Note: the PDK is modified. The flow below ran on IHP SG13G2 with a modified .lib file, in which the cells' delays, pin capacitances and power were randomly rescaled. The results are therefore not those of the original IHP SG13G2. The other PDK files (.lef, .gds, wire RC) are unchanged.

## config.mk

```make
export PLATFORM = ihp-sg13g2
export DESIGN_NAME = bcd_conv_arbiter
export DESIGN_NICKNAME = d
export VERILOG_FILES = /design/src/rtl/bcd_arb_pkg.sv /design/src/rtl/bcd_add3.sv /design/src/rtl/bcd_conv_arbiter.sv
export SDC_FILE = /design/constraint.sdc
export NUM_CORES = 1
export LEC_CHECK = 0
export ABC_AREA = 0
export BUFFER_PORTS_ARGS = -buffer_cell sg13g2_buf_2
export CORE_UTILIZATION = 45
export CTS_CLUSTER_SIZE = 7
export DETAILED_ROUTE_END_ITERATION = 8
export LIB_FILES = /design/modified/sg13g2_stdcell_typ_1p20V_25C.lib
export PLACE_DENSITY_LB_ADDON = 0.25
export SYNTH_ARGS = -nofsm -noshare
export SYNTH_HDL_FRONTEND = slang
export SYNTH_SLANG_ARGS = --single-unit
```

## constraint.sdc

```tcl
create_clock -name clk -period 1.25 [get_ports clk]
set_input_delay 0.25 -clock clk [delete_from_list [all_inputs] [get_ports clk]]
set_output_delay 0.25 -clock clk [all_outputs]
set_load 0.005 [all_outputs]
```

## src/rtl/bcd_arb_pkg.sv

```systemverilog
// Purpose: shared types and defaults for the two-channel BCD converter arbiter.
// Latency: n/a (declarations only).
// Backpressure: n/a.
package bcd_arb_pkg;

    localparam int DEF_WIDTH = 16;
    localparam int DEF_NDIG  = 5;

    // Converter sequencing: wait for a grant, shift WIDTH times, publish result.
    typedef enum logic [1:0] {
        IDLE  = 2'd0,
        SHIFT = 2'd1,
        DONE  = 2'd2
    } state_t;

    // Channel index: 0 = score, 1 = timer.
    typedef logic ch_t;

endpackage

```

## src/rtl/bcd_add3.sv

```systemverilog
// Purpose: one double-dabble digit correction, add 3 when the digit is 5 or more.
// Latency: combinational.
// Backpressure: none.
module bcd_add3 (
    input  logic [3:0] din,
    output logic [3:0] dout
);

    assign dout = (din >= 4'd5) ? (din + 4'd3) : din;

endmodule

```

## src/rtl/bcd_conv_arbiter.sv

```systemverilog
// Purpose: two requesters share one iterative binary-to-BCD converter; optional
//          round-robin arbitration with macro BCD_ARB_RR_EN, fixed priority (ch0) otherwise.
// Latency: ack one cycle after grant edge k, done one cycle after edge k+WIDTH+1.
// Backpressure: req is only sampled in IDLE; requesters hold req/val until ack.
module bcd_conv_arbiter
    import bcd_arb_pkg::*;
#(
    parameter int WIDTH = DEF_WIDTH,
    parameter int NDIG  = DEF_NDIG
) (
    input  logic                clk,
    input  logic                rst_n,
    input  logic [1:0]          req,
    input  logic [WIDTH-1:0]    val0,
    input  logic [WIDTH-1:0]    val1,
    output logic [1:0]          ack,
    output logic                busy,
    output logic [1:0]          done,
    output logic [4*NDIG-1:0]   bcd0,
    output logic [4*NDIG-1:0]   bcd1
);

    localparam int CW = $clog2(WIDTH + 1);
    localparam int BW = 4 * NDIG;

    state_t           state;
    state_t           state_nxt;
    logic             take;
    logic             grant;
    ch_t              grant_ch;
    ch_t              cur_ch;
    logic [CW-1:0]    cnt;
    logic [WIDTH-1:0] bin;
    logic [BW-1:0]    digits;
    logic [BW-1:0]    digits_adj;

`ifdef BCD_ARB_RR_EN
    // Channel that wins the next simultaneous request.
    ch_t              rr_ptr;
`endif

    // Per-digit correction applied ahead of every shift.
    for (genvar g = 0; g < NDIG; g++) begin : g_add3
        bcd_add3 u_add3 (
            .din  (digits[4*g +: 4]),
            .dout (digits_adj[4*g +: 4])
        );
    end

    // Arbitration: pick one requester; only consumed when the converter is idle.
    always_comb begin
        grant    = |req;
        grant_ch = 1'b0;
`ifdef BCD_ARB_RR_EN
        if (req == 2'b11)
            grant_ch = rr_ptr;
        else
            grant_ch = req[1] & ~req[0];
`else
        grant_ch = ~req[0];
`endif
    end

    // State register.
    always_ff @(posedge clk or negedge rst_n) begin
        if (!rst_n)
            state <= IDLE;
        else
            state <= state_nxt;
    end

    // Next-state logic; the counter reaching WIDTH-1 marks the final shift.
    always_comb begin
        state_nxt = state;
        take      = 1'b0;
        case (state)
            IDLE: begin
                if (grant) begin
                    state_nxt = SHIFT;
                    take      = 1'b1;
                end
            end
            SHIFT: begin
                if (cnt == CW'(WIDTH - 1))
                    state_nxt = DONE;
            end
            DONE:    state_nxt = IDLE;
            default: state_nxt = IDLE;
        endcase
    end

    // Datapath: capture on grant, shift-add-3 per SHIFT cycle, publish in DONE.
    always_ff @(posedge clk or negedge rst_n) begin
        if (!rst_n) begin
            cnt    <= '0;
            bin    <= '0;
            digits <= '0;
            cur_ch <= 1'b0;
            ack    <= '0;
            done   <= '0;
            bcd0   <= '0;
            bcd1   <= '0;
`ifdef BCD_ARB_RR_EN
            rr_ptr <= 1'b0;
`endif
        end else begin
            ack  <= '0;
            done <= '0;
            case (state)
                IDLE: begin
                    if (take) begin
                        bin           <= grant_ch ? val1 : val0;
                        digits        <= '0;
                        cnt           <= '0;
                        cur_ch        <= grant_ch;
                        ack[grant_ch] <= 1'b1;
`ifdef BCD_ARB_RR_EN
                        rr_ptr        <= ~grant_ch;
`endif
                    end
                end
                SHIFT: begin
                    digits <= BW'({digits_adj, bin[WIDTH-1]});
                    bin    <= {bin[WIDTH-2:0], 1'b0};
                    cnt    <= cnt + 1'b1;
                end
                DONE: begin
                    if (cur_ch)
                        bcd1 <= digits;
                    else
                        bcd0 <= digits;
                    done[cur_ch] <= 1'b1;
                end
                default: begin
                    cnt <= '0;
                end
            endcase
        end
    end

    assign busy = (state != IDLE);

endmodule

```

## ihp-sg13g2_excerpts/config.mk

```make
# Excerpt of ihp-sg13g2/config.mk
# A value set with ?= is a default, which the design's own settings replace.
export DONT_USE_CELLS += \
sg13g2_lgcp_1 \
sg13g2_sighold \
sg13g2_slgcp_1 \
sg13g2_dfrbp_2
export IO_PLACER_V ?= Metal2
export IO_PLACER_H ?= Metal3
export CORE_MARGIN ?= 17.5
export PLACE_DENSITY ?= 0.65
export MIN_ROUTING_LAYER    ?= Metal2
export MAX_ROUTING_LAYER    ?= Metal5
```

## ihp-sg13g2_excerpts/tech.lef

```lef
# Excerpt of ihp-sg13g2/lef/sg13g2_tech.lef
LAYER Metal2
  TYPE ROUTING ;
  DIRECTION VERTICAL ;
  PITCH 0.48 ;
  WIDTH 0.20 ;
END Metal2
LAYER Metal3
  TYPE ROUTING ;
  DIRECTION HORIZONTAL ;
  PITCH 0.42 ;
  WIDTH 0.20 ;
END Metal3
LAYER Metal4
  TYPE ROUTING ;
  DIRECTION VERTICAL ;
  PITCH 0.48 ;
  WIDTH 0.20 ;
END Metal4
LAYER Metal5
  TYPE ROUTING ;
  DIRECTION HORIZONTAL ;
  PITCH 0.42 ;
  WIDTH 0.20 ;
END Metal5
# Excerpt of ihp-sg13g2/lef/sg13g2_stdcell.lef
SITE CoreSite
  CLASS CORE ;
  SIZE 0.48 BY 3.78 ;
END CoreSite
```

## ihp-sg13g2_excerpts/setRC.tcl

```tcl
# Excerpt of ihp-sg13g2/setRC.tcl
# kohm/um and pF/um, for estimates until the routed wires are extracted.
set_layer_rc -layer Metal2 -resistance 2.53519E-03 -capacitance 1.69121E-04
set_layer_rc -layer Metal3 -resistance 1.54329E-03 -capacitance 1.82832E-04
set_layer_rc -layer Metal4 -resistance 6.31424E-04 -capacitance 1.66454E-04
set_layer_rc -layer Metal5 -resistance 6.84051E-04 -capacitance 8.57431E-05
set_wire_rc -signal -resistance 2.07259E-03 -capacitance 1.73072E-04
set_wire_rc -clock -resistance 2.48603E-03 -capacitance 1.44812E-04
```

## ihp-sg13g2_excerpts/modified/cells.lib

```liberty
/* Modified .lib (not the original IHP SG13G2 values) */
/* Excerpt of the modified library that the flow read. It holds, for a selection of cell families,
   the type with the most instances after synthesis (run 1). Some cells of the worst setup path
   after synthesis (run 1) are included. Delay tables are given for some arcs of that path, cut to
   the rows and columns near its slews and loads. Of an arc's conditions, only those that set its
   delay on the path are kept. Further tables are examples, with their first few index points only.
   Everything else is left out. */
/* /design/modified/sg13g2_stdcell_typ_1p20V_25C.lib (modified) */
library (sg13g2_stdcell_typ_1p20V_25C) {
  delay_model : table_lookup;
  capacitive_load_unit (1,pf);
  leakage_power_unit : "1pW";
  time_unit : "1ns";
  voltage_unit : "1V";
  input_threshold_pct_fall : 50;
  input_threshold_pct_rise : 50;
  nom_voltage : 1.2;
  output_threshold_pct_fall : 50;
  output_threshold_pct_rise : 50;
  slew_lower_threshold_pct_fall : 20;
  slew_lower_threshold_pct_rise : 20;
  slew_upper_threshold_pct_fall : 80;
  slew_upper_threshold_pct_rise : 80;
  power_lut_template (POWER_7x7ds1) {
    variable_1 : input_transition_time;
    variable_2 : total_output_net_capacitance;
  }
  lu_table_template (TIMING_DELAY_7x7ds1) {
    variable_1 : input_net_transition;
    variable_2 : total_output_net_capacitance;
  }
  power_lut_template (passive_POWER_7x1ds1) {
    variable_1 : input_transition_time;
  }
  cell (sg13g2_a22oi_1) {
    area : 10.8486;
    cell_leakage_power : 133.31;
    pin (Y) {
      direction : "output";
      function : "!((A1*A2)+(B1*B2))";
      timing () {
        related_pin : "A1";
        timing_sense : negative_unate;
        timing_type : combinational;
        cell_rise (TIMING_DELAY_7x7ds1) {
          index_1 ("0.0186, 0.0966");
          index_2 ("0.001, 0.0234");
          values ( \
            "0.0475863, 0.163284", \
            "0.0721846, 0.192593" \
          );
        }
      }
    }
    pin (A1) {
      direction : "input";
      capacitance : 0.00316568;
    }
    pin (A2) {
      direction : "input";
      capacitance : 0.0031576;
    }
    pin (B1) {
      direction : "input";
      capacitance : 0.00309863;
    }
    pin (B2) {
      direction : "input";
      capacitance : 0.0030757;
    }
  }
  cell (sg13g2_and2_1) {
    area : 9.072;
    cell_leakage_power : 90.8226;
    pin (X) {
      direction : "output";
      function : "(A*B)";
      timing () {
        related_pin : "A";
        timing_sense : positive_unate;
        timing_type : combinational;
        cell_rise (TIMING_DELAY_7x7ds1) {
          index_1 ("0.0186, 0.0966");
          index_2 ("0.001, 0.0234, 0.039");
          values ( \
            "0.0689494, 0.140485, 0.185936", \
            "0.102427, 0.174975, 0.220347" \
          );
        }
      }
    }
    pin (A) {
      direction : "input";
      capacitance : 0.00274596;
    }
    pin (B) {
      direction : "input";
      capacitance : 0.00273901;
    }
  }
  cell (sg13g2_buf_16) {
    area : 45.36;
    pin (X) {
      direction : "output";
      function : "A";
      timing () {
        related_pin : "A";
        timing_sense : positive_unate;
        timing_type : combinational;
        cell_fall (TIMING_DELAY_7x7ds1) {
          index_1 ("0.0186, 0.0966");
          index_2 ("0.001, 0.3744, 0.624");
          values ( \
            "0.082691, 0.169724, 0.216559", \
            "0.131206, 0.219933, 0.266653" \
          );
        }
      }
    }
    pin (A) {
      direction : "input";
      capacitance : 0.0184139;
    }
  }
  cell (sg13g2_buf_2) {
    area : 9.072;
    cell_leakage_power : 90.7725;
    pin (X) {
      direction : "output";
      function : "A";
    }
    pin (A) {
      direction : "input";
      capacitance : 0.0028288;
    }
  }
  cell (sg13g2_dfrbpq_1) {
    area : 48.9888;
    cell_leakage_power : 408.413;
    pin (Q) {
      direction : "output";
      function : "IQ";
      timing () {
        related_pin : "CLK";
        timing_sense : non_unate;
        timing_type : rising_edge;
        cell_rise (TIMING_DELAY_7x7ds1) {
          index_1 ("0.0186, 0.0966");
          index_2 ("0.001, 0.0234, 0.039");
          values ( \
            "0.182885, 0.259221, 0.3099", \
            "0.226843, 0.303851, 0.354667" \
          );
        }
      }
    }
    pin (CLK) {
      direction : "input";
      capacitance : 0.00384986;
      internal_power () {
        rise_power (passive_POWER_7x1ds1) {
          index_1 ("0.0186, 0.0966");
          values ( \
            "0.00695948, 0.00671611" \
          );
        }
      }
    }
    pin (D) {
      direction : "input";
      capacitance : 0.00197327;
    }
    pin (RESET_B) {
      direction : "input";
      capacitance : 0.00707046;
    }
    ff (IQ,IQN) {
      clear : "RESET_B'";
      clocked_on : "CLK";
      next_state : "D";
    }
  }
  cell (sg13g2_inv_1) {
    area : 5.4432;
    cell_leakage_power : 31.5016;
    pin (Y) {
      direction : "output";
      function : "!(A)";
      timing () {
        related_pin : "A";
        timing_sense : negative_unate;
        timing_type : combinational;
        cell_rise (TIMING_DELAY_7x7ds1) {
          index_1 ("0.0186, 0.0966, 0.174");
          index_2 ("0.001, 0.0234");
          values ( \
            "0.0211816, 0.0874438", \
            "0.0410284, 0.1312", \
            "0.0509431, 0.165861" \
          );
        }
      }
    }
    pin (A) {
      direction : "input";
      capacitance : 0.00398576;
    }
  }
  cell (sg13g2_mux2_1) {
    area : 18.144;
    cell_leakage_power : 160.12;
    pin (X) {
      direction : "output";
      function : "(!S*A0)+(S*A1)";
      timing () {
        related_pin : "A0";
        timing_sense : positive_unate;
        timing_type : combinational;
        cell_rise (TIMING_DELAY_7x7ds1) {
          index_1 ("0.0186, 0.0966, 0.174");
          index_2 ("0.001, 0.0234");
          values ( \
            "0.0738744, 0.139909", \
            "0.107082, 0.173428", \
            "0.12968, 0.196861" \
          );
        }
      }
      internal_power () {
        related_pin : "S";
        rise_power (POWER_7x7ds1) {
          index_1 ("0.0186, 0.0966");
          index_2 ("0.001, 0.0234, 0.039");
          values ( \
            "0.00462915, 0.00482326, 0.00483728", \
            "0.00458257, 0.00476683, 0.00479662" \
          );
        }
      }
    }
    pin (A0) {
      direction : "input";
      capacitance : 0.00333666;
    }
    pin (A1) {
      direction : "input";
      capacitance : 0.00346153;
    }
    pin (S) {
      direction : "input";
      capacitance : 0.00606037;
    }
  }
  cell (sg13g2_nand2_1) {
    area : 7.2576;
    cell_leakage_power : 73.121;
    pin (Y) {
      direction : "output";
      function : "!(A*B)";
      timing () {
        related_pin : "B";
        timing_sense : negative_unate;
        timing_type : combinational;
        cell_fall (TIMING_DELAY_7x7ds1) {
          index_1 ("0.0186, 0.0966");
          index_2 ("0.001, 0.0234, 0.039");
          values ( \
            "0.0329572, 0.120485, 0.180347", \
            "0.0561127, 0.155156, 0.215756" \
          );
        }
      }
      internal_power () {
        related_pin : "B";
        rise_power (POWER_7x7ds1) {
          index_1 ("0.0186, 0.0966");
          index_2 ("0.001, 0.0234, 0.039");
          values ( \
            "0.00149616, 0.00160932, 0.00159039", \
            "0.00137915, 0.00150491, 0.00150889" \
          );
        }
      }
    }
    pin (A) {
      direction : "input";
      capacitance : 0.00288593;
    }
    pin (B) {
      direction : "input";
      capacitance : 0.00297812;
    }
  }
  cell (sg13g2_nor2_1) {
    area : 7.2576;
    cell_leakage_power : 53.9003;
    pin (Y) {
      direction : "output";
      function : "!(A+B)";
      timing () {
        related_pin : "A";
        timing_sense : negative_unate;
        timing_type : combinational;
        cell_rise (TIMING_DELAY_7x7ds1) {
          index_1 ("0.0186, 0.0966");
          index_2 ("0.001, 0.0234");
          values ( \
            "0.0482401, 0.198855", \
            "0.0754522, 0.234646" \
          );
        }
      }
    }
    pin (A) {
      direction : "input";
      capacitance : 0.00459143;
    }
    pin (B) {
      direction : "input";
      capacitance : 0.00440778;
    }
  }
  cell (sg13g2_o21ai_1) {
    area : 9.072;
    cell_leakage_power : 67.1192;
    pin (Y) {
      direction : "output";
      function : "!((A1+A2)*B1)";
      timing () {
        related_pin : "B1";
        timing_sense : negative_unate;
        timing_type : combinational;
        when : "(!A1 * A2)";
        cell_rise (TIMING_DELAY_7x7ds1) {
          index_1 ("0.0186, 0.0966, 0.174");
          index_2 ("0.001, 0.0234, 0.039");
          values ( \
            "0.0304051, 0.120481, 0.181135", \
            "0.0579907, 0.170817, 0.23279", \
            "0.0725143, 0.212802, 0.279851" \
          );
        }
      }
    }
    pin (A1) {
      direction : "input";
      capacitance : 0.0043493;
    }
    pin (A2) {
      direction : "input";
      capacitance : 0.00430937;
    }
    pin (B1) {
      direction : "input";
      capacitance : 0.00414042;
    }
  }
  cell (sg13g2_or2_1) {
    area : 9.072;
    cell_leakage_power : 81.5754;
    pin (X) {
      direction : "output";
      function : "(A+B)";
      timing () {
        related_pin : "A";
        timing_sense : positive_unate;
        timing_type : combinational;
        cell_fall (TIMING_DELAY_7x7ds1) {
          index_1 ("0.0186, 0.0966");
          index_2 ("0.001, 0.0234, 0.039");
          values ( \
            "0.0825282, 0.140065, 0.17213", \
            "0.108658, 0.166927, 0.19902" \
          );
        }
      }
    }
    pin (A) {
      direction : "input";
      capacitance : 0.00264156;
    }
    pin (B) {
      direction : "input";
      capacitance : 0.00245792;
    }
  }
  cell (sg13g2_xnor2_1) {
    area : 14.5152;
    cell_leakage_power : 192.819;
    pin (Y) {
      direction : "output";
      function : "!(A^B)";
      timing () {
        related_pin : "A";
        timing_sense : non_unate;
        timing_type : combinational;
        cell_rise (TIMING_DELAY_7x7ds1) {
          index_1 ("0.0186, 0.0966");
          index_2 ("0.001, 0.0234");
          values ( \
            "0.0386212, 0.132355", \
            "0.0581758, 0.155194" \
          );
        }
      }
    }
    pin (A) {
      direction : "input";
      capacitance : 0.00573423;
    }
    pin (B) {
      direction : "input";
      capacitance : 0.00519008;
    }
  }
}
```

Results with the modified .lib:
### Word level (Yosys, flattened, before mapping)

Cells that the tools add are included.

* register bits: 88
* bits of input ports: 36

* add/sub/neg operators: 6
* magnitude comparators: 9
* equality and inequality tests: 6
* mux-type cells: 24
* bitwise logic cells: 3
* reductions and logical operators: 12

Operators by type and width (count)
* $pmux 20 s2: 1
* $mux 16: 2
* $pmux 16 s2: 1
* $ge 4x3->1 const B: 5
* $mux 20: 1
* $add 4x2->4 const B: 4
* $mux 4: 4
* $pmux 5 s3: 1
* $reduce_and 2->1: 6
* $mux 2: 5
* $ne 2x2->1 const B: 3
* $add 5x1->5 const B: 1
* $eq 5x4->1 const B: 1
* $mux 5: 1
* $lt 1x2->1 const B: 2
* $mux 1: 4
* $pmux 2 s2: 1
* $reduce_bool 2->1: 2
* $add 3x2->3 const B: 1
* $mux 3: 1
* $not 1->1: 3
* $demux 1 s1: 2
* $eq 2x1->1 const B: 1
* $eq 2x2->1 const B: 1
* 4 further kinds: 6

### Depth between registers and ports, before layout

Gate-level depths: netlist (run 1).

* word-level depth: 7
* gate-level depth with buffers: 7
* gate-level depth less buffers: 4

### Modules after synthesis

Synthesis (run 1) repeated with hierarchy kept, for this count alone.

* cell total of the unflattened synthesis: 349
* area total of the unflattened synthesis: 7346.7 µm²

Modules (own cells, without submodules)
* bcd_conv_arbiter: instances 1, cells an instance 284, area each 6603.0 µm², seq. area each 4311.0 µm²
* bcd_add3: instances 5, cells an instance 13, area each 148.7 µm², seq. area each 0.0 µm²

### Worst setup path after synthesis (run 1)

Ideal clock, no wire load.

* path type: in2reg
* from: input port req[0]
* to: register digits[13]
* library setup time: 159 ps
* arrival: 987 ps
* required time: 1091 ps
* setup slack: 104 ps
* cell stages on the path: 7
* cells stage by stage: buf_16 or2_1 o21ai_1 buf_8 buf_16 nand2_1 o21ai_1

* cells in the longest elaborated chain, start to end: 5

RTL lines
* start: declaration: RTL line bcd_conv_arbiter.sv:13 `input logic [1:0] req,`
* $reduce_or 2->1: RTL line bcd_conv_arbiter.sv:52 `grant = |req;`
* $mux 1: RTL line bcd_conv_arbiter.sv:78 `if (grant) begin`
* $mux 1: RTL line bcd_conv_arbiter.sv:76 `case (state)`
* $ne 2x2->1 (no line)
* $reduce_and 2->1 (no line)
* end signal: assignment: RTL line bcd_conv_arbiter.sv:123 `digits <= BW'({digits_adj, bin[WIDTH-1]});`
* end: declaration: RTL line bcd_conv_arbiter.sv:34 `logic [BW-1:0] digits;`

No other way between the ends.
A chain may end at the register's enable or synchronous reset.

### Worst setup path after layout (run 1)

* from: register state[1]
* to: output port busy

* cells in the longest elaborated chain, start to end: 1

RTL lines
* start: declaration: RTL line bcd_conv_arbiter.sv:26 `state_t state;`
* start signal: assignment: RTL line bcd_conv_arbiter.sv:69 `state <= state_nxt;`
* $reduce_bool 2->1: RTL line bcd_conv_arbiter.sv:141 `assign busy = (state != IDLE);`
* end: declaration: RTL line bcd_conv_arbiter.sv:17 `output logic busy,`

No other way between the ends.

### The excerpt's cells in the synthesized netlist (run 1)

Instances and area
* dfrbpq_1: count 88, total area 4311.0 µm²
* mux2_1: count 56, total area 1016.1 µm²
* nand2_1: count 46, total area 333.8 µm²
* a22oi_1: count 25, total area 271.2 µm²
* o21ai_1: count 24, total area 217.7 µm²
* nor2_1: count 18, total area 130.6 µm²
* buf_2: count 9, total area 81.6 µm²
* inv_1: count 9, total area 49.0 µm²
* or2_1: count 6, total area 54.4 µm²
* xnor2_1: count 4, total area 58.1 µm²
* buf_16: count 2, total area 90.7 µm²
* and2_1: count 2, total area 18.1 µm²
* other types (12): count 58, total area 602.4 µm²
* all cells: count 347, total area 7234.9 µm²

### Slew, load and delay along the worst setup path after synthesis (run 1)

Ideal clock, no wire load.

* path type: in2reg
* arrival at the input port: 0.2500 ns

Arc by arc
* buf_16: pins A->X, edge in and out fall->fall, input transition 0.0000 ns, output load 0.0535 pF, arc delay 0.0833 ns
* or2_1: pins A->X, edge in and out fall->fall, input transition 0.0332 ns, output load 0.0127 pF, arc delay 0.1175 ns
* o21ai_1: pins A2->Y, edge in and out fall->rise, input transition 0.0497 ns, output load 0.0094 pF, arc delay 0.1512 ns
* buf_8: pins A->X, edge in and out rise->rise, input transition 0.1558 ns, output load 0.0599 pF, arc delay 0.1786 ns
* buf_16: pins A->X, edge in and out rise->rise, input transition 0.0630 ns, output load 0.0369 pF, arc delay 0.1108 ns
* nand2_1: pins B->Y, edge in and out rise->fall, input transition 0.0330 ns, output load 0.0040 pF, arc delay 0.0493 ns
* o21ai_1: pins B1->Y, edge in and out fall->rise, input transition 0.0515 ns, output load 0.0020 pF, arc delay 0.0463 ns

* arrival: 0.9871 ns
* required time: 1.0908 ns
* setup slack: 0.1037 ns

Results with the modified .lib:
==> summary.md, run 1 <==
| Metric | Value |
|---|---|
| Status | `finished with violations` |
| Failing checks | `max-fanout violations, negative setup slack` |
| Routed wire length | `12100 um` |
| Post-Syn Area | `7240 sq um` |
| CP startpoint kind | `register` |
| Top Family by Delay on Critical Path | `buffers and inverters` |
| First-pass GRT wire length | `a little under 20000 um` |
| TritonCTS Buffers | `17` |
| Syn nets | `between 300 and 400` |
| DR vias | `2800` |
| Final Cell Area | `between 8000 and 9000 sq um` |
| TritonCTS clock tree | `built` |
| Top cell type by total area after synthesis | `dfrbpq_1` |
| Global-route usage over all layers | `under 10%` |
| Syn Inst Count | `roughly 350` |
| Launching point of the worst reg2reg path | `state[1]` |
| Top Ports | `a little over 80` |
| Worst setup EP type | `output port` |
| Hold Path Depth | `4` |
| Setup Skew | `slightly below 0.004 ns` |
| Max Buffers Root-to-Sink | `2` |
| Placed cell area | `around 8200 sq um` |
| Post-DR wirelength/cell | `between 20 and 30 um` |
| Synth warn | `1` |
| Filler cell count | `815` |
| Pwr/cell area | `roughly 680 nW/um^2` |
| Final Hold Fails | `0` |
| Die W | `roughly 160 um` |
| Seq cells post-synth | `~90` |
| Post-Place Cells | `between 400 and 500` |
| Vias in the first global route | `2968` |
| Worst Setup SP | `state[1]` |
| Reg2Reg Depth | `5` |
| Clock Latency Late Sink | `between 0.4 and 0.5 ns` |
| Crit path depth | `4` |
| Max Slew Vio Count | `0` |
| Hold_sp | `val0[11]` |
| Placement Rows | `33` |
| Die height | `162 um` |
| Worst EP arrival | `~1.1 ns` |
| CP Buf/Inv Count | `3` |
| Post-route clock period utilization | `104%` |
| Worst hold path type | `primary input to register` |
| Critical path class | `register to output port` |
| CP max-delay cell | `dfrbpq_2` |
| Least-Margin Pin Slew | `roughly 0.26 ns` |
| Drt drc | `0` |
| Max-fanout violation count | `1` |
| Initial Utilization | `45.9%` |
| Finish-stage setup viols | `1` |
| Antenna fix cells | `0` |
| Share of the synthesized area in the top cell type | `59.6%` |
| Final Non-Filler Cells | `480` |
| # Taps | `0` |
| CP Data Required Time | `1.00 ns` |
| Crit path cell chain | `buf_8 -> nor2_2 -> inv_1 -> buf_2` |
| Maxcap violations | `0` |
| Pin count of the biggest net entering global routing | `17` |
| Root buf cell | `buf_4` |
| Reg clk slew, reported paths | `around 0.050 ns` |
| DR iter-0 viols | `190` |
| Max H-tree Level | `4` |
| Drt first pass iters | `4` |
| Post-Syn Area per Cell | `20.9 sq um` |
| RD Place Congestion | `between 0.5 and 0.6` |
| Post-synth cell types | `24` |
| Clk sink count | `88` |
| Nets@finish | `510` |
| Register area | `approximately 4300 sq um` |
| Max Fclk | `just under 0.8 GHz` |
| Multi-input gate area | `2540 sq um` |
| Number of routed nets with antenna violations | `0` |
| P_leak | `between 0.3 and 0.4 uW` |
| Via density | `a little under 6` |
| Initial antenna violation count | `0` |
| Port-buffer cells | `80` |
| Share of cells above drive strength 1 | `29.4%` |
| Slew margin rel. | `between 80% and 90%` |
| Critical path peak fanout | `3` |
| Die area | `about 26000 sq um` |
| Largest cells by area after synthesis | `dfrbpq_1, mux2_1, nand2_1` |
| Post-DP HPWL | `9390 um` |
| RSZ-0062 raised after global routing | `true` |
| Slowest stage delay, CP | `around 0.24 ns` |
| Final worst setup slack | `-0.0491 ns` |
| Core ar. | `about 16000 sq um` |
| Register area share after synthesis | `slightly below 60%` |
| Peak VDD IR | `between 0.01 and 0.015 V` |
| Area delta synth->final | `20.9%` |
| Grt total ovfl | `0` |
| Clock period minus worst slack | `approximately 1.3 ns` |
==> metal layers <==
metal,routed length [um],vias to the layer above,GRT usage (%)
Metal1,-,1534,-
Metal4,149,2,0.0868
Metal3,5580,35,10.7
Metal5,9,-,0
Metal2,6380,1229,15.5
==> logic make-up after synthesis <==
group	count (synthesis)	synth area share [%]
AOI/OAI and AO/OA	68	9.49
xor gates and xnor gates	4	0.803
buffers and inverters	34	5.34
DFF	88	59.6
muxes	56	14.0
and+or+nand+nor	97	10.7
==> worst min-delay path: cells and delay by family <==
kind	cells	cell delay [ns]
buf+inv	1	0.07
simple gates	1	0.03
compound gates	1	0.05
mux	1	0.08
==> through the flow <==
| stage | util, % | hold WS, ns | TNS [ns] | power (uW) | setup slack, ns |
|---|---|---|---|---|---|
| detailed placement | 51.9 | 0.315 | -1.41 | 4480 | -0.0673 |
| finish | 55.6 | 0.0777 | -0.0491 | 5910 | -0.0491 |
| CTS | 55.3 | 0.0608 | -0.0710 | 5960 | -0.0710 |
| floorplan | - | 0.300 | 0 | 4040 | 0.104 |
| global route | 55.6 | 0.0352 | -0.129 | 6290 | -0.129 |
| global placement | 51.9 | 0.312 | 0 | 4400 | 0.0361 |
==> Yosys cell counts (all sizes together) <==
| cell | instances |
|---|---|
| nand4 | 1 |
| dfrbpq | 88 |
| a21oi | 12 |
| nand2b | 5 |
| or2 | 6 |
| xnor2 | 4 |
| nor2 | 18 |
| nor3 | 9 |
| mux2 | 56 |
| o21ai | 24 |
| nand3 | 7 |
| a22oi | 25 |
| nand2 | 48 |
| and2 | 2 |
| buf | 25 |
| a21o | 7 |
| nor2b | 1 |
| inv | 9 |
==> worst paths after layout <==
check / endpoint / slack (ns)
max: busy / -0.05
min: bin[11] / 0.08
min reg2reg: bin[11] / 0.33
min in group asynchronous: bcd1[4] / 0.19
max in group asynchronous: cnt[3] / 0.46
max reg2reg: bcd1[18] / 0.07
==> report_power, final <==
group | switching [uW] | internal, uW
sequential | 470 | 2900
clock | 822 | 653
combinational | 655 | 409
==> flip-flops by register name (all words and copies together), names as in the netlist <==
name	cells
ack	2
bcd0	20
bcd1	20
bin	16
cnt	5
cur_ch	1
digits	20
done	2
state	2
==> cells in the final DEF (no fill, tap or decap), types with 2 or more instances in the layout <==
cell / synthesis / final
buf_2: 9 / 94
inv_1: 9 / 9
dfrbpq_2: 0 / 2
nor2_1: 18 / 17
xnor2_1: 4 / 4
nand3_1: 7 / 7
o21ai_1: 24 / 24
a22oi_1: 25 / 25
a21o_1: 7 / 7
buf_4: 2 / 14
nand2_2: 2 / 2
a21oi_1: 12 / 12
nor3_1: 8 / 8
buf_8: 3 / 26
nand2b_1: 5 / 5
or2_1: 6 / 6
nand2_1: 46 / 46
mux2_1: 56 / 56
dfrbpq_1: 88 / 86
buf_1: 9 / 24
==> layout make-up <==
type | count | share of cell area [%]
flip-flops and latches | 88 | 49.3
inverters | 9 | 0.560
clock buffers | 25 | 5.81
multi-input cells | 225 | 29.1
repair buffers | 133 | 15.3
==> repair_timing <==
action	in CTS	in global routing
hold buffers	0	0
pin swaps	0	2
gates resized for setup	5	5
setup endpoints to repair	3	29
setup buffers	1	2
No activity file was read; power rests on OpenSTA's default activity.
==> run 2, diff against run 1 <==
Settings changed: CORE_MARGIN from default to 20.
Results with the modified .lib:
==> run 2 against run 1 <==
Effect of this change:
- the run still ends with max-fanout violations, negative setup slack unresolved
- clock skew up 0.0084 ns
- total power up 0.54%
- global-route usage down 0.31 points
- critical endpoint unchanged
==> summary.md, run 2 (synthesis gave the netlist of run 1 again) <==
| Metric | Value |
|---|---|
| Status | `finished with violations` |
| Failing checks | `max-fanout violations, negative setup slack` |
| Clock period minus worst slack | `1.30 ns (-0.00260 ns)` |
| Top Registers | `bcd0: 20 flops, bcd1: 20 flops, digits: 20 flops` |
| Clk sink count | `88 (unchanged)` |
| Worst setup EP type | `output port` |
| Max Fclk | `0.771 GHz (+0.20%)` |
| Metal4 usage | `0% (-0.087 points)` |
| Drt drc | `0 (unchanged)` |
| Sequential power share | `56.8% (-0.3 points)` |
| Global-route usage over all layers | `6.14% (-0.31 points)` |
| Reg clk slew, reported paths | `0.05 ns (about the same)` |
| Max H-tree Level | `4 (unchanged)` |
| Slew margin rel. | `85.3% (-4.2 points)` |
| P_int | `3980 uW (+0.35%)` |
| DR vias | `2859 (+2.1%)` |
| Setup Skew | `0.0124 ns (+0.00838 ns)` |
| Critical path peak fanout | `2 (-1)` |
| Top Ports | `81 (unchanged)` |
| Root buf cell | `buf_4` |
| Drt first pass iters | `4 (unchanged)` |
| Core ar. | `15300 sq um (-3.0%)` |
| Filler cell count | `805 (-1.2%)` |
| Die area | `27800 sq um (+6.3%)` |
| Commonest non-fill, non-tap cell in the layout | `buf_2` |
| P_leak | `0.297 uW (-6.8%)` |
| Max-fanout violation count | `1 (unchanged)` |
| Final Non-Filler Cells | `480 (unchanged)` |
| Least-Margin Pin Slew | `0.368 ns (+0.105 ns)` |
| Sw Share | `33.0% (+0.13 points)` |
| Sum Neg Setup Slack | `-0.0465 ns (+0.00260 ns)` |
| Most Crowded Layer GR | `Metal2` |
| Initial Utilization | `47.4% (+1.4 points)` |
| Share of cells above drive strength 1 | `30.4% (+1.0 points)` |
| TritonCTS clock tree | `built` |
| Via density | `5.96 (+2.1%)` |
| Metal2 usage | `14.5% (-1.0 points)` |
| Post-route clock period utilization | `104% (-0.21 points)` |
| Max Buffers Root-to-Sink | `2 (unchanged)` |
| Maxcap violations | `0 (unchanged)` |
| First-pass GRT wire length | `19700 um (+1.8%)` |
| Number of routed nets with antenna violations | `0 (unchanged)` |
| Post-layout util | `57.4% (+1.8 points)` |
| Post-Place Cells | `452 (-0.22%)` |
| Antenna fix cells | `0 (unchanged)` |
| RSZ-0062 raised after global routing | `true` |
| Switching power | `1960 uW (+0.93%)` |
| Finish-stage setup viols | `1 (unchanged)` |
| Post-DR wirelength/cell | `26.0 um (+2.8%)` |
| Nets@finish | `510 (unchanged)` |
| Die W | `167 um (+3.1%)` |
| Post-DP HPWL | `9400 um (about the same)` |
| Max Slew Vio Count | `0 (unchanged)` |
| TritonCTS Buffers | `17 (unchanged)` |
| Placement Rows | `32 (-3.0%)` |
| Pre-CTS setup slack | `-0.0201 ns (+0.0472 ns)` |
| Pwr/cell area | `679 nW/um^2 (+0.41%)` |
| Clock Latency Late Sink | `0.47 ns (about the same)` |
| Area delta synth->final | `21.1%` |
| # Taps | `0 (unchanged)` |
| Port-buffer cells | `80 (unchanged)` |
| Final hold slack | `0.0769 ns (-0.000781 ns)` |
| Routed wire length | `12500 um (+2.8%)` |
| Clock Power Share | `25.0% (about the same)` |
| Worst hold path type | `primary input to register` |
| Critical path class | `register to output port` |
| Worst EP arrival | `1.05 ns (about the same)` |
| CP startpoint kind | `register` |
| DR iter-0 viols | `114 (-40%)` |
| CP Data Required Time | `1.00 ns (about the same)` |
| Vias in the first global route | `3037 (+2.3%)` |
| Grt total ovfl | `0 (unchanged)` |
| Final Hold Fails | `0 (unchanged)` |
| Most frequent cells in the layout | `buf_2, dfrbpq_1, mux2_1` |
| Initial antenna violation count | `0 (unchanged)` |
| Peak VDD IR | `0.00799 V (-45%)` |
| RD Place Congestion | `0.549 (+3.3%)` |
| Metal3 Usage GRT | `10.5% (-0.29 points)` |
| Die height | `167 um (+3.1%)` |
| Gate power share | `18.2% (+0.2 points)` |
| Pin count of the biggest net entering global routing | `17 (unchanged)` |
| Final worst setup slack | `-0.0465 ns (+0.00260 ns)` |
-- run 2: final timing paths --
kind                       startpoint         to  slack, ns  cells after the start
min                           val0[4]     bin[4]       0.08                      4
max reg2reg                  state[1]  digits[7]       0.02                      7
max in group asynchronous       rst_n  digits[4]       0.64                      2
max                          state[1]       busy      -0.05                      4
min reg2reg                   bin[14]    bin[14]       0.33                      2
min in group asynchronous       rst_n    bcd0[3]       0.13                      1
-- run 2: worst max-delay path: stages (launching register included) --
cell and delay [ns]:
dfrbpq_1 0.22, buf_2 0.11, nor2_2 0.09, inv_1 0.05
buf_2 0.10
-- run 2: final cells by class --
type / instances / area, sq um / share of cell area, %
clock buffers: 25 / 508 / 5.80
inverters: 9 / 49.0 / 0.559
multi-input cells: 225 / 2550 / 29.1
flip-flops and latches: 88 / 4310 / 49.2
repair buffers: 133 / 1340 / 15.3
-- run 2: power groups by stage --
stage                     sequential [uW]  clock [uW]  combinational [uW]
final                                3370        1490                1080
after floorplan                      3190           0                 849
after detailed placement             3420           0                1030
after global placement               3390           0                 997
after global routing                 3450        1630                1230
after CTS                            3380        1520                1060
-- run 2: routing by layer --
metal | vias up | wire (um)
Metal1 | 1537 | -
Metal2 | 1279 | 6350
Metal3 | 43 | 5920
Metal4 | 0 | 184
Metal5 | - | 0
-- run 2: repair_timing --
action / 4_1_cts / 5_1_grt
pin swaps: 2 / 2
setup buffers: 2 / 3
endpoints found under the setup margin: 9 / 38
endpoints found under the hold margin: 0 / 0
hold buffers: 0 / 0
resized for setup: 7 / 8
-- run 2: through the flow --
step | instance area (sq um) | total power (uW)
global placement | 8130 | 4390
floorplan | 7240 | 4040
detailed placement | 8130 | 4450
global route | 8760 | 6310
CTS | 8690 | 5970
finish | 8760 | 5950
